## config.mk

```make
export PLATFORM = ihp-sg13g2
export DESIGN_NAME = ram_req_arbiter
export DESIGN_NICKNAME = d
export VERILOG_FILES = /design/src/rtl/ram_arb_pkg.sv /design/src/rtl/arb2_grant.sv /design/src/rtl/ram_req_arbiter.sv
export SDC_FILE = /design/constraint.sdc
export NUM_CORES = 1
export LEC_CHECK = 0
export BUFFER_PORTS_ARGS = -buffer_cell sg13g2_buf_2
export CAP_MARGIN = 40
export CORE_UTILIZATION = 50
export DETAILED_ROUTE_END_ITERATION = 7
export PLACE_DENSITY = 0.92
export SYNTH_ARGS = -nofsm -noshare
export SYNTH_HDL_FRONTEND = slang
export SYNTH_SLANG_ARGS = --single-unit
```

## constraint.sdc

```tcl
create_clock -name clk -period 1.1 [get_ports clk]
set_input_delay 0.275 -clock clk [delete_from_list [all_inputs] [get_ports clk]]
set_output_delay 0.275 -clock clk [all_outputs]
set_load 0.01 [all_outputs]
```

## src/rtl/ram_arb_pkg.sv

```systemverilog
// ram_arb_pkg: shared types and constants for the RAM request arbiter.
// Holds the FSM state encoding, the default-width request record and the
// requester count used by ram_req_arbiter and arb2_grant.
package ram_arb_pkg;

    localparam int N_REQ      = 2;
    localparam int WORD_DEF   = 16;
    localparam int ADDR_W_DEF = 8;

    typedef enum logic [1:0] {
        ST_IDLE = 2'd0,
        ST_CMD  = 2'd1,
        ST_CAPT = 2'd2,
        ST_RSP  = 2'd3
    } state_e;

    typedef struct packed {
        logic [ADDR_W_DEF-1:0] addr;
        logic [WORD_DEF-1:0]   wdata;
        logic                  write;
    } req_t;

endpackage

```

## src/rtl/arb2_grant.sv

```systemverilog
// arb2_grant: two-input grant logic producing a one-hot (or zero) grant.
// Build option RAM_ARB_ROUND_ROBIN_EN: when defined, a one-bit pointer makes
// the requester not granted last win a tie; when undefined, requester 0 wins
// every tie and no pointer register exists.
module arb2_grant
    import ram_arb_pkg::*;
(
    input  logic             clk,
    input  logic             rst,
    input  logic [N_REQ-1:0] valid_i,
    input  logic             accept_i,
    input  logic             accept_id_i,
    output logic [N_REQ-1:0] grant_o
);

`ifdef RAM_ARB_ROUND_ROBIN_EN
    // prio_q = 1 means requester 1 wins the next tie
    logic prio_q, prio_d;

    // Point at the other requester after every accept
    always_comb begin
        prio_d = prio_q;
        if (accept_i) begin
            prio_d = ~accept_id_i;
        end
    end

    // Pointer register, reset to favour requester 0
    always_ff @(posedge clk) begin
        if (rst) begin
            prio_q <= 1'b0;
        end else begin
            prio_q <= prio_d;
        end
    end

    // Single valid requester wins outright; ties resolved by the pointer
    always_comb begin
        grant_o = '0;
        case (valid_i)
            2'b01:   grant_o = 2'b01;
            2'b10:   grant_o = 2'b10;
            2'b11:   grant_o = prio_q ? 2'b10 : 2'b01;
            default: grant_o = '0;
        endcase
    end
`else
    // Fixed priority needs no state; these inputs are intentionally unused
    logic unused_ctrl;
    assign unused_ctrl = ^{clk, rst, accept_i, accept_id_i};

    // Requester 0 always wins; requester 1 only when 0 is idle
    always_comb begin
        grant_o = '0;
        if (valid_i[0]) begin
            grant_o = 2'b01;
        end else if (valid_i[1]) begin
            grant_o = 2'b10;
        end
    end
`endif

endmodule

```

## src/rtl/ram_req_arbiter.sv

```systemverilog
// ram_req_arbiter: front end that lets two valid/ready requesters share one
// RAM port. One transaction in flight: IDLE -> CMD -> CAPT -> RSP -> IDLE.
// All outputs are registered. Build option RAM_ARB_ROUND_ROBIN_EN selects
// round-robin tie breaking in arb2_grant (default: requester 0 priority).
module ram_req_arbiter
    import ram_arb_pkg::*;
#(
    parameter int WORD   = 16,
    parameter int ADDR_W = 8
) (
    input  logic                    clk,
    input  logic                    rst,
    input  logic [N_REQ-1:0]        req_valid_i,
    output logic [N_REQ-1:0]        req_ready_o,
    input  logic [N_REQ*ADDR_W-1:0] req_addr_i,
    input  logic [N_REQ*WORD-1:0]   req_wdata_i,
    input  logic [N_REQ-1:0]        req_write_i,
    output logic [N_REQ-1:0]        rsp_valid_o,
    input  logic [N_REQ-1:0]        rsp_ready_i,
    output logic [WORD-1:0]         rsp_rdata_o,
    output logic                    ram_en_o,
    output logic [ADDR_W-1:0]       ram_addr_o,
    output logic [WORD-1:0]         ram_wdata_o,
    output logic                    ram_write_o,
    input  logic [WORD-1:0]         ram_rdata_i
);

    state_e             state_q, state_d;
    logic [N_REQ-1:0]   req_ready_q, req_ready_d;
    logic [N_REQ-1:0]   rsp_valid_q;
    logic [WORD-1:0]    rsp_rdata_q;
    logic               ram_en_q;
    logic               ram_write_q;
    logic [ADDR_W-1:0]  ram_addr_q;
    logic [WORD-1:0]    ram_wdata_q;
    logic               cmd_write_q;
    logic               id_q;

    logic [N_REQ-1:0]   grant;
    logic               accept;
    logic               acc_id;
    logic               rsp_done;
    logic [ADDR_W-1:0]  sel_addr;
    logic [WORD-1:0]    sel_wdata;
    logic               sel_write;

    // req_ready_q is one-hot in IDLE, so its upper bit names the accepted requester
    assign acc_id    = req_ready_q[1];
    assign accept    = (state_q == ST_IDLE) && ((req_valid_i & req_ready_q) != '0);
    assign rsp_done  = (state_q == ST_RSP) && rsp_ready_i[id_q];

    assign sel_addr  = acc_id ? req_addr_i[2*ADDR_W-1:ADDR_W] : req_addr_i[ADDR_W-1:0];
    assign sel_wdata = acc_id ? req_wdata_i[2*WORD-1:WORD]    : req_wdata_i[WORD-1:0];
    assign sel_write = req_write_i[acc_id];

    arb2_grant u_grant (
        .clk         (clk),
        .rst         (rst),
        .valid_i     (req_valid_i),
        .accept_i    (accept),
        .accept_id_i (acc_id),
        .grant_o     (grant)
    );

    // Next state and next ready; ready is decided one cycle ahead so it can be registered
    always_comb begin
        state_d     = state_q;
        req_ready_d = '0;
        case (state_q)
            ST_IDLE: begin
                if (accept) begin
                    state_d = ST_CMD;
                end else begin
                    req_ready_d = grant;
                end
            end
            ST_CMD:  state_d = ST_CAPT;
            ST_CAPT: state_d = ST_RSP;
            ST_RSP: begin
                if (rsp_done) begin
                    state_d     = ST_IDLE;
                    req_ready_d = grant;
                end
            end
            default: state_d = ST_IDLE;
        endcase
    end

    // FSM, command registers, RAM drive and response registers
    always_ff @(posedge clk) begin
        if (rst) begin
            state_q     <= ST_IDLE;
            req_ready_q <= '0;
            rsp_valid_q <= '0;
            rsp_rdata_q <= '0;
            ram_en_q    <= 1'b0;
            ram_write_q <= 1'b0;
            ram_addr_q  <= '0;
            ram_wdata_q <= '0;
            cmd_write_q <= 1'b0;
            id_q        <= 1'b0;
        end else begin
            state_q     <= state_d;
            req_ready_q <= req_ready_d;
            // RAM enable and strobe are high only in the CMD cycle
            ram_en_q    <= accept;
            ram_write_q <= accept & sel_write;
            if (accept) begin
                ram_addr_q  <= sel_addr;
                ram_wdata_q <= sel_wdata;
                cmd_write_q <= sel_write;
                id_q        <= acc_id;
            end
            if (state_q == ST_CAPT) begin
                rsp_rdata_q <= cmd_write_q ? '0 : ram_rdata_i;
                rsp_valid_q <= {id_q, ~id_q};
            end else if (rsp_done) begin
                rsp_valid_q <= '0;
            end
        end
    end

    assign req_ready_o = req_ready_q;
    assign rsp_valid_o = rsp_valid_q;
    assign rsp_rdata_o = rsp_rdata_q;
    assign ram_en_o    = ram_en_q;
    assign ram_addr_o  = ram_addr_q;
    assign ram_wdata_o = ram_wdata_q;
    assign ram_write_o = ram_write_q;

endmodule

```

Yosys cells after proc, flatten, opt, wreduce, memory -nomap -nowiden
Index checks and enable logic that the tools add are counted.
Word-level totals
  flip-flop bits (word level): 50
  bits of input ports: 72
  output and inout port bits: 46
  logic and storage cells: 42
Operators by class
  order comparisons: 2
  equality and inequality tests: 5
  multiplexer cells: 16
  bitwise logic cells: 3
  reductions and logical operators: 6
Operators with widths (count)
  16-bit 2-to-1 mux: 2
  2-bit 2-to-1 mux: 7
  8-bit 2-to-1 mux: 1
  2-bit case mux with 4 select lines: 1
  2-bit equality test (second input constant): 2
  1-bit by 2-bit < comparator with 1-bit output (second input constant): 2
  1-bit 2-to-1 mux: 4
  2-bit != test (second input constant): 2
  2-bit case mux with 2 select lines: 1
  2-bit nonzero test: 2
  2-bit AND: 1
  2-bit by 1-bit equality test with 1-bit output (second input constant): 1
  1-bit logical AND: 2
  2-bit logical NOT: 1
  2-bit AND reduction: 1
  1-bit AND: 1
  1-bit inverter: 1

Logic depth before layout (Yosys ltp)
Gate-level depths: netlist of the first run.
  depth in word-level cells: 5
  mapped depth: 6
  gate-level depth less buffers: 3

Modules after synthesis
Synthesis of the first run repeated with hierarchy kept, for this count alone.
Unflattened totals
  cell total of the unflattened synthesis: 264
  area, all modules: 4735.5 um^2
By module, submodules not included
  ram_req_arbiter: times used 1, cells an instance 262, area an instance 4715.6 um^2, sequential area each 2449.4 um^2
  arb2_grant: times used 1, cells an instance 2, area an instance 20.0 um^2, sequential area each 0.0 um^2

Least setup slack after synthesis of the first run
OpenSTA, ideal clock, no wires.
  kind: in2reg
  start point: in req_valid_i[1]
  end point: reg id_q
  setup time: 122 ps
  arrival time: 757 ps
  required time: 978 ps
  path slack: 221 ps
  cell stages on the path: 4
  buffers on the path: 1
  path through: a22oi_1 > nand2b_1 > buf_8 > mux2_1
Between the ends
  longest elaborated chain between the ends: 3
Ends and longest elaborated chain
  start: declaration: line ram_req_arbiter.sv:13  | input logic [N_REQ-1:0] req_valid_i,
  2-bit AND: line ram_req_arbiter.sv:49  | assign accept = (state_q == ST_IDLE) && ((req_valid_i & req_ready_q) != '0);
  2-bit nonzero test: line ram_req_arbiter.sv:49
  1-bit logical AND: line ram_req_arbiter.sv:49
  end signal: assignment: line ram_req_arbiter.sv:112  | id_q <= acc_id;
  end: declaration: line ram_req_arbiter.sv:37  | logic id_q;
No other way between the ends.
A chain may end at the register's enable or synchronous reset.

Final worst setup path of the first run
  start point: reg req_ready_q[1], in the netlist req_ready_o[1]
  end point: out req_ready_o[1]
RTL lines
  start: declaration: line ram_req_arbiter.sv:29  | logic [N_REQ-1:0] req_ready_q, req_ready_d;
  start signal: assignment: line ram_req_arbiter.sv:104  | req_ready_q <= req_ready_d;
  end: declaration: line ram_req_arbiter.sv:14  | output logic [N_REQ-1:0] req_ready_o,
No word-level cell between the ends.

==> run summary, run 1 <==
status = complete, no violations
pwr/cell area = 609.4 mW/mm^2
Worst path slowest cell = dfrbpq_1
Worst setup SP type = register
clk slew on worst S/H paths = 0.05 ns
clock root buffer = buf_4
die footprint = 0.01757 sq mm
Chip Height = 132.6 microns
initial antenna violation count = 0
Area Growth Syn to Fin = 32.83%
Critical path buffers and inverters = 3
Slew Limit Fails = 0
pre-CTS setup slack = -0.01064 ns
crit path kind = reg -> out
core box area = 0.009163 sq mm
Yosys cell types = 23
Cells after Synth = 262
Ant. Diodes = 0
Min-Delay Path Depth = 2
CTS tree = built
Worst Clk Skew = 0.003076 ns
largest family of logic cells by synthesized area = simple AND/OR/NAND/NOR gates
DR vias = 2320
max-fanout violation count = 0
hold endpoint = req_ready_o[1]
largest cells by area after synthesis = dfrbpq_1 51%, mux2_1 9.9%, nand3b_1 8.8%, a21oi_1 8.0%, o21ai_1 4.0%
Worst path max stage delay = 0.20 ns
Die Width = 132.6 microns
synth warn = 1
Synth area leader = dfrbpq_1
grt total ovfl = 0
Slew @ Worst Pin = 0.3158 ns
xor-xnor portion of the synthesized cell area = 0
Clock Latency Late Sink = 0.23 ns
top sig layer = Metal5
WL Metal3 = 4585 microns
I/O Pins = 118
Setup crit end kind = primary output
gp weighted congestion = 0.5771
ordered cell list for the critical path = buf_4 -> buf_1 -> buf_2
commonest non-fill, non-tap cells in the layout = 123 x buf_2, 50 x dfrbpq_1, 50 x tiehi
gr usage total = 0.08083
First DRT Iteration DRCs = 148
register bit total from synthesis = 50
Leak = 205.9 nW
vias in the first global route = 2444
Inserted Clock Buffers = 9
mux share of post-synthesis cell area = 0.09912
Sink Count = 50
largest net degree at the start of global routing = 9
Post-CTS Hold Buffers = 0
Syn Std Cell Area = 0.004759 sq mm
FF-to-FF Start = state_q[1]
final cell count without fillers = 453
Final Core Density = 0.6899
Setup Buffers After CTS = 0
R2R depth = 4
Tot Pwr = 0.003852 W
1st-pass router iterations = 4
Slew headroom = 0.8740
final wirelength = 10410 microns
Final Cycle Share = 0.9461
Syn Area/Cell = 18.16 sq um
DP HPWL = 8799 microns
register area share after synthesis = 0.5147
compound-gate portion of the synthesized area = 0.1273
Cells after DPL = 438
WL per Instance = 22.98 microns
R2R Path End = rsp_rdata_o[8]
port bufs = 117
# DRC = 0
final worst slack = 0.05925 ns
Synth top area share = 0.5147
post-route ant nets = 0
nets = 521
Simple-Gate Fraction of Synth Area = 0.1944
number of max-cap violations = 0
# rows = 25
RSZ-0062 raised after global routing = no
DR WL Metal4 = 114 microns
cell family with most CP delay = buffers and inverters
first-pass GRT wire length = 15990 microns
Hold/Removal Path Class = in -> reg
crit-path max FO = 7
Worst Path Arrival = 0.77 ns
r2r setup slk = 0.08 ns
share of layout cells above drive strength 1 = 0.2980
fmax = 960.8 MHz
Final setup viols = 0
Hold Fails Final Rpt = 0
num tapcells = 0
H-tree levels = 3
drt via density = 5.121
min cycle time layout = 1.041 ns
Clock Path Buffers = 2
VDD IR max = 0.01294 V
WP data required = 0.82 ns
Metal2 wire length = 5707 microns
Starting Density = 0.5194
most common cell after layout, fill and taps aside = buf_2
hold path startpoint = req_valid_i[0]
==> sequential cells by signal (all words and copies together) (netlist names) <==
| signal | count |
|---|---|
| rsp_rdata_o | 16 |
| rsp_valid_o | 2 |
| ram_wdata_o | 16 |
| req_ready_o | 2 |
| ram_en_o | 1 |
| ram_addr_o | 8 |
| state_q | 2 |
| cmd_write_q | 1 |
| id_q | 1 |
| ram_write_o | 1 |
==> synth_stat cells <==
cell       n
o21ai_1   21
tiehi      1
buf_4      2
buf_8      5
nor3_1     2
nand3b_1  33
nor2b_2    1
or2_1      2
nor4_2     1
a21o_1     1
mux2_1    26
nor2_1     3
and2_1     1
or3_1      2
nor2b_1   11
nand2_1   26
dfrbpq_1  50
buf_1     10
a22oi_1    2
buf_2      7
nand2b_1  10
inv_1      3
a21oi_1   42
==> kinds of logic after synthesis <==
| family | after synthesis |
|---|---|
| and+or+nand+nor | 92 |
| AOI/OAI and AO/OA | 66 |
| DFF | 50 |
| buffers and inverters | 27 |
| muxes | 26 |
| other | 1 |
==> cell type report <==
| type | count | area (sq um) |
|---|---|---|
| fill | 477 | 2841 |
| sequential | 50 | 2449 |
| multi-input combinational | 184 | 2003 |
| timing repair buffer | 151 | 1326 |
| tie | 50 | 362.9 |
| clock buffer | 9 | 130.6 |
| clock inverter | 6 | 32.66 |
| inverter | 3 | 16.33 |
==> power breakdown <==
part           total (W)  internal [W]  switching [W]
sequential       0.00261       0.00258      0.0000358
clock           0.000701      0.000318       0.000383
combinational   0.000538      0.000268       0.000269
total            0.00385       0.00316       0.000688
==> metal layers <==
layer   track usage  vias up
Metal2       0.2107     1009
Metal1            -     1279
Metal5            0        -
Metal4            0        2
Metal3       0.1235       30
==> worst register-to-register path: stages, from the launching register on <==
cell	delay, ns
dfrbpq_1	0.24
nor2b_2	0.23
buf_1	0.20
nand3b_1	0.12
a21oi_1	0.10
==> worst max path at each step <==
stage / slack (ns) / cells past startpoint / to / startpoint
5_1_grt: 0.005 / 3 / req_ready_o[1] / req_ready_o[1]
3_5_place_dp: -0.01 / 6 / ram_wdata_o[8] / req_valid_i[0]
2_1_floorplan: 0.22 / 4 / id_q / req_valid_i[1]
6_report: 0.06 / 3 / req_ready_o[1] / req_ready_o[1]
4_1_cts: 0.01 / 3 / req_ready_o[1] / req_ready_o[1]
3_3_place_gp: 0.03 / 4 / ram_addr_o[4] / req_valid_i[0]
==> stage by stage <==
step	hold slack [ns]	cell area, sq um	TNS (ns)
6_report	0.1877	6321	0
2_1_floorplan	0.2973	5115	0
4_1_cts	0.1799	6310	0
5_1_grt	0.1711	6321	0
3_5_place_dp	0.2854	6147	-0.03599
3_3_place_gp	0.2814	6147	0
==> timing repair <==
action / CTS / global route
setup endpoints to repair: 0 / 12
gates resized for setup: 0 / 4
hold endpoints to repair: 0 / 0
Note: power is estimated with default switching activity, not from simulation.
==> run 2: changes to the inputs <==
--- a/config.mk
+++ b/config.mk
@@ -10,6 +10,9 @@
 export CORE_UTILIZATION = 50
 export DETAILED_ROUTE_END_ITERATION = 7
 export PLACE_DENSITY = 0.92
+export REMOVE_ABC_BUFFERS = 1
+export SETUP_SLACK_MARGIN = 0.4
 export SYNTH_ARGS = -nofsm -noshare
 export SYNTH_HDL_FRONTEND = slang
+export SYNTH_HIERARCHICAL = 1
 export SYNTH_SLANG_ARGS = --single-unit
==> run 2 against run 1 <==
Net effect: final cell count increased by 16%; sequential power about the same; combinational power increased by 42%.
==> run summary, run 2 <==
status = complete, no violations (unchanged)
Sink Count = 50 (unchanged)
post-route ant nets = 0 (unchanged)
Post-DP Area = 0.006169 sq mm (was 0.006147 sq mm)
# rows = 25 (unchanged)
Cells after DPL = 437 (was 438)
Final setup viols = 0 (unchanged)
Post-CTS Hold Buffers = 0 (unchanged)
GRT Metal3 Usage = 0.1272 (was 0.1235)
Setup crit end kind = primary output (unchanged)
Chip Height = 132.3 microns (was 132.6 microns)
register share of total power = 0.638 (was 0.679)
DR vias = 2730 (was 2320)
vias in the first global route = 2686 (was 2444)
clock root buffer = buf_4 (unchanged)
Worst setup SP type = register (unchanged)
initial antenna violation count = 0 (unchanged)
Clock Latency Late Sink = 0.23 ns (about the same)
die footprint = 0.01749 sq mm (was 0.01757 sq mm)
First DRT Iteration DRCs = 251 (was 148)
grt total ovfl = 0 (unchanged)
final worst slack = 0.1672 ns (was 0.05925 ns)
VDD IR max = 0.006800 V (was 0.01294 V)
# DRC = 0 (unchanged)
share of layout cells above drive strength 1 = 0.3562 (was 0.2980)
Hold Fails Final Rpt = 0 (unchanged)
crit-path max FO = 4 (was 7)
synth warn = 4 (was 1)
fin area = 0.007374 sq mm (was 0.006321 sq mm)
gp weighted congestion = 0.5539 (was 0.5771)
Inserted Clock Buffers = 9 (unchanged)
I/O Pins = 118 (unchanged)
Slew headroom = 0.9187 (was 0.8740)
Worst Path Arrival = 0.66 ns (was 0.77 ns)
Worst Clk Skew = 0.008734 ns (was 0.003076 ns)
Combinational Power Share = 0.186 (was 0.140)
WP data required = 0.82 ns (about the same)
internal power = 0.003333 W (was 0.003164 W)
final cell count without fillers = 525 (was 453)
clk slew on worst S/H paths = 0.05 ns (about the same)
Slew Limit Fails = 0 (unchanged)
largest net degree at the start of global routing = 9 (unchanged)
Syn Std Cell Area = 0.004730 sq mm (was 0.004759 sq mm)
core box area = 0.009163 sq mm (unchanged)
Slew @ Worst Pin = 0.2038 ns (was 0.3158 ns)
Ant. Diodes = 0 (unchanged)
CTS tree = built (unchanged)
Top Usage Layer GRT = Metal2 (unchanged)
H-tree levels = 3 (unchanged)
Metal2 Use GR = 0.2624 (was 0.2107)
max-fanout violation count = 0 (unchanged)
DP HPWL = 9013 microns (was 8799 microns)
pre-CTS setup slack = 0.02794 ns (was -0.01064 ns)
Area Growth Syn to Fin = 55.89% (was 32.83%)
commonest non-fill, non-tap cells in the layout = 122 x buf_2, 71 x buf_1, 50 x tiehi (was 123 x buf_2, 50 x dfrbpq_1, 50 x tiehi)
WL per Instance = 24.93 microns (was 22.98 microns)
min cycle time layout = 0.9328 ns (was 1.041 ns)
nets = 593 (was 521)
drt via density = 5.200 (was 5.121)
Tot Pwr = 0.004110 W (was 0.003852 W)
Starting Density = 0.5162 (was 0.5194)
gr usage total = 0.09376 (was 0.08083)
Die Width = 132.3 microns (was 132.6 microns)
Final Cycle Share = 0.8480 (was 0.9461)
Metal4 Track Usage GR = 0.003229 (was 0)
1st-pass router iterations = 4 (unchanged)
Cells after Synth = 263 (was 262)
crit path kind = reg -> out (unchanged)
clock power share = 0.175 (was 0.182)
Switching Power = 0.0007773 W (was 0.0006882 W)
most common cell after layout, fill and taps aside = buf_2 (unchanged)
RSZ-0062 raised after global routing = yes (was no)
fmax = 1072 MHz (was 960.8 MHz)
number of max-cap violations = 0 (unchanged)
port bufs = 117 (unchanged)
num tapcells = 0 (unchanged)
Leak = 172.9 nW (was 205.9 nW)
Clock Path Buffers = 2 (unchanged)
pwr/cell area = 557.4 mW/mm^2 (was 609.4 mW/mm^2)
Hold/Removal Path Class = in -> reg (unchanged)
Fin Hold WS = 0.2315 ns (was 0.1877 ns)
Syn Area/Cell = 17.99 sq um (was 18.16 sq um)
first-pass GRT wire length = 18370 microns (was 15990 microns)
final wirelength = 13090 microns (was 10410 microns)
Sw Ratio = 0.1891 (was 0.1786)
[run 2: layout make-up]
cell class | instances | area, sq um
Clock inverter | 6 | 32.66
Clock buffer | 9 | 130.6
Tie cell | 50 | 362.9
Timing Repair Buffer | 223 | 2328
Fill cell | 372 | 1789
Sequential cell | 50 | 2482
Multi-Input combinational cell | 184 | 2021
Inverter | 3 | 16.33
[run 2: power by group through the flow]
stage | logic, W | registers (W) | clock network (W)
after global routing | 0.000822 | 0.00263 | 0.000806
after floorplan | 0.000248 | 0.00267 | 0
after detailed placement | 0.000544 | 0.00265 | 0
after CTS | 0.000691 | 0.00262 | 0.000726
final | 0.000766 | 0.00262 | 0.000720
after global placement | 0.000522 | 0.00265 | 0
[run 2: metrics by stage]
step | utilization | setup TNS, ns
global placement | 0.6733 | 0
floorplan | - | -23.14
finish | 0.8048 | 0
global route | 0.8048 | 0
CTS | 0.7756 | 0
detailed placement | 0.6733 | 0
[run 2: per-layer routing]
metal	part of all wire	wire length [microns]
Metal2	0.58	7537
Metal3	0.37	4895
Metal4	0.050	650
Metal5	0.00053	7
[run 2: what timing repair did]
action | CTS | global route
setup buffers | 58 | 15
setup endpoints to repair | 96 | 96
pin swaps | 47 | 7
resized for setup | 50 | 25
[run 2: final timing paths]
check | slack, ns | depth (start not counted) | startpoint | end
setup / recovery | 0.17 | 3 | req_ready_o[1] | req_ready_o[1]
hold / removal | 0.23 | 3 | ram_rdata_i[15] | rsp_rdata_o[15]
hold reg to reg | 0.31 | 2 | rsp_rdata_o[8] | rsp_rdata_o[8]
setup reg to reg | 0.17 | 6 | state_q[0] | rsp_rdata_o[14]
[run 2: critical path, stage by stage, from the launching register on]
cell and delay, ns:
dfrbpq_2 0.21, buf_8 0.09, buf_16 0.07, buf_16 0.07
==> run 3: changes to the inputs <==
--- a/config.mk
+++ b/config.mk
@@ -7,9 +7,9 @@
 export LEC_CHECK = 0
 export BUFFER_PORTS_ARGS = -buffer_cell sg13g2_buf_2
 export CAP_MARGIN = 40
-export CORE_UTILIZATION = 50
+export CORE_UTILIZATION = 45
 export DETAILED_ROUTE_END_ITERATION = 7
-export PLACE_DENSITY = 0.92
+export PLACE_DENSITY = 0.88
 export REMOVE_ABC_BUFFERS = 1
 export SETUP_SLACK_MARGIN = 0.4
 export SYNTH_ARGS = -nofsm -noshare
==> constraint.sdc (replaced) <==
create_clock -name clk -period 0.8 [get_ports clk]
set_input_delay 0.2 -clock clk [delete_from_list [all_inputs] [get_ports clk]]
set_output_delay 0.2 -clock clk [all_outputs]
set_load 0.01 [all_outputs]
==> run 3 against run 2 <==
Net effect: the flow now finishes with violations (negative setup slack); die area grew 8.1%; register-to-register slack lost 0.26 ns; core utilization shrank 5.9 points; sequential share of layout area shrank 0.45 points; final cell count shrank 0.95%; flip-flop and latch count is the same; global-route usage shrank 0.88 points; clock-buffer cell count is the same; total power grew 38%; critical path depth grew 2; critical path type is now reg -> reg; largest power group unchanged.
==> run summary, run 3 (synthesized netlist as in run 2, its figures left out) <==
Clock Latency Late Sink = 0.24 ns (was 0.23 ns)
drt via density = 5.121 (was 5.200)
WL per Instance = 23.76 microns (was 24.93 microns)
Inserted Clock Buffers = 9 (unchanged)
CTS tree = built (unchanged)
commonest non-fill, non-tap cells in the layout = 116 x buf_2, 64 x buf_1, 50 x tiehi (was 122 x buf_2, 71 x buf_1, 50 x tiehi)
most common cell after layout, fill and taps aside = buf_2 (unchanged)
initial antenna violation count = 0 (unchanged)
vias in the first global route = 2753 (was 2686)
VDD IR max = 0.01231 V (was 0.006800 V)
status = complete, but fails checks (was complete, no violations)
share of layout cells above drive strength 1 = 0.3865 (was 0.3562)
clock root buffer = buf_4 (unchanged)
Slew Limit Fails = 0 (unchanged)
Worst Clk Skew = 0.007637 ns (was 0.008734 ns)
Worst Path Arrival = 1.00 ns (was 0.66 ns)
crit path kind = reg -> reg (was reg -> out)
Min-Delay Path Depth = 3 (unchanged)
pre-CTS setup slack = -0.1637 ns (was 0.02794 ns)
FF-to-FF Start = req_ready_o[0] (was state_q[0])
first-pass GRT wire length = 18040 microns (was 18370 microns)
num tapcells = 0 (unchanged)
Worst setup SP type = register (unchanged)
final worst slack = -0.08829 ns (was 0.1672 ns)
r2r setup slk = -0.09 ns (was 0.17 ns)
Final setup viols = 42 (was 0)
Fin Setup TNS = -1.894 ns (was 0 ns)
grt total ovfl = 0 (unchanged)
Slew headroom = 0.9223 (was 0.9187)
First DRT Iteration DRCs = 231 (was 251)
Hold/Removal Path Class = in -> reg (unchanged)
hold endpoint = rsp_rdata_o[10] (was rsp_rdata_o[15])
Starting Density = 0.4707 (was 0.5162)
gp weighted congestion = 0.5774 (was 0.5539)
fmax = 1126 MHz
min cycle time layout = 0.8883 ns
number of max-cap violations = 0 (unchanged)
die footprint = 0.01891 sq mm (was 0.01749 sq mm)
I/O Pins = 118 (unchanged)
DR vias = 2663 (was 2730)
crit-path max FO = 7 (was 4)
# rows = 26 (was 25)
Sink Count = 50 (unchanged)
Setup crit end kind = register (was primary output)
Leak = 218.9 nW (was 172.9 nW)
core box area = 0.01005 sq mm (was 0.009163 sq mm)
max-fanout violation count = 0 (unchanged)
post-route ant nets = 0 (unchanged)
DP HPWL = 8930 microns (was 9013 microns)
nets = 588 (was 593)
Die Width = 137.5 microns (was 132.3 microns)
gr usage total = 0.08492 (was 0.09376)
1st-pass router iterations = 4 (unchanged)
final wirelength = 12360 microns (was 13090 microns)
Ant. Diodes = 0 (unchanged)
Area Growth Syn to Fin = 58.46% (was 55.89%)
hold path startpoint = ram_rdata_i[10] (was ram_rdata_i[15])
port bufs = 117 (unchanged)
H-tree levels = 3 (unchanged)
# DRC = 0 (unchanged)
Slew @ Worst Pin = 0.1949 ns (was 0.2038 ns)
Final Cycle Share = 1.110
WP data required = 0.91 ns (was 0.82 ns)
pwr/cell area = 757.8 mW/mm^2 (was 557.4 mW/mm^2)
clk slew on worst S/H paths = 0.05 ns (about the same)
failing checks = negative setup slack
R2R Path End = ram_wdata_o[12] (was rsp_rdata_o[14])
RSZ-0062 raised after global routing = yes (unchanged)
largest net degree at the start of global routing = 9 (unchanged)
Hold Fails Final Rpt = 0 (unchanged)
R2R depth = 5 (was 6)
Clock Path Buffers = 2 (unchanged)
Chip Height = 137.5 microns (was 132.3 microns)
run 3: cell count changes in the layout (fill, tap and decap cells not counted), moves of 2 or more:
| cell | change |
|---|---|
| dfrbpq_2 | +4 |
| nor3_1 | -3 |
| buf_2 | -6 |
| buf_1 | -7 |
| buf_8 | +6 |
| a21oi_1 | -4 |
| nor3_2 | +3 |
| dfrbpq_1 | -4 |
| buf_4 | +2 |
| a21oi_2 | +4 |
run 3: stage by stage:
stage / hold slack, ns / instance area, sq um / util / cells / total power [W]
finish: 0.1477 / 7495 / 0.7459 / 520 / 0.005680
detailed placement: 0.2819 / 6407 / 0.6376 / 452 / 0.004485
CTS: 0.1295 / 7134 / 0.7100 / 506 / 0.005609
floorplan: 0.2527 / 4828 / - / 287 / 0.004010
global placement: 0.2794 / 6407 / 0.6376 / 452 / 0.004455
global route: 0.1184 / 7495 / 0.7459 / 520 / 0.005903
run 3: worst max-delay path by stage:
stage / startpoint / end
6_report: req_ready_o[0] / ram_wdata_o[12]
4_1_cts: req_ready_o[1] / req_ready_o[1]
3_5_place_dp: req_valid_i[1] / ram_wdata_o[12]
3_3_place_gp: req_valid_i[1] / ram_addr_o[7]
2_1_floorplan: req_ready_o[1] / ram_addr_o[1]
5_1_grt: req_ready_o[0] / ram_wdata_o[8]
run 3: routing by layer:
metal   vias up  wire (microns)  GRT usage
Metal1     1413               -          -
Metal2     1155            6824     0.2279
Metal3       95            4830     0.1185
Metal4        0             702   0.008532
Metal5        -               0          0
run 3: area by class of cell:
| class | count | area, sq um |
|---|---|---|
| Clock buffer | 9 | 130.6 |
| Clock inverter | 6 | 32.66 |
| Fill cell | 461 | 2553 |
| Inverter | 3 | 16.33 |
| Multi-Input combinational cell | 184 | 2070 |
| Sequential cell | 50 | 2489 |
| Tie cell | 50 | 362.9 |
| Timing Repair Buffer | 218 | 2393 |
run 3: worst max-delay path, stage by stage (launching register included):
cell and delay (ns):
dfrbpq_2 0.19, a22oi_1 0.15, buf_4 0.17, buf_8 0.09
o21ai_1 0.07, a21oi_1 0.08
run 3: power by group:
part / total [W] / internal [W] / switching (W)
clock network: 0.00100 / 0.000438 / 0.000565
logic: 0.00107 / 0.000615 / 0.000450
registers: 0.00361 / 0.00356 / 0.0000522
run 3: repair_timing:
action	4_1_cts	5_1_grt
resized for setup	39	39
pin swaps	44	14
setup buffers	39	14
hold buffers	0	0
gates cloned	0	0
setup endpoints to repair	96	96
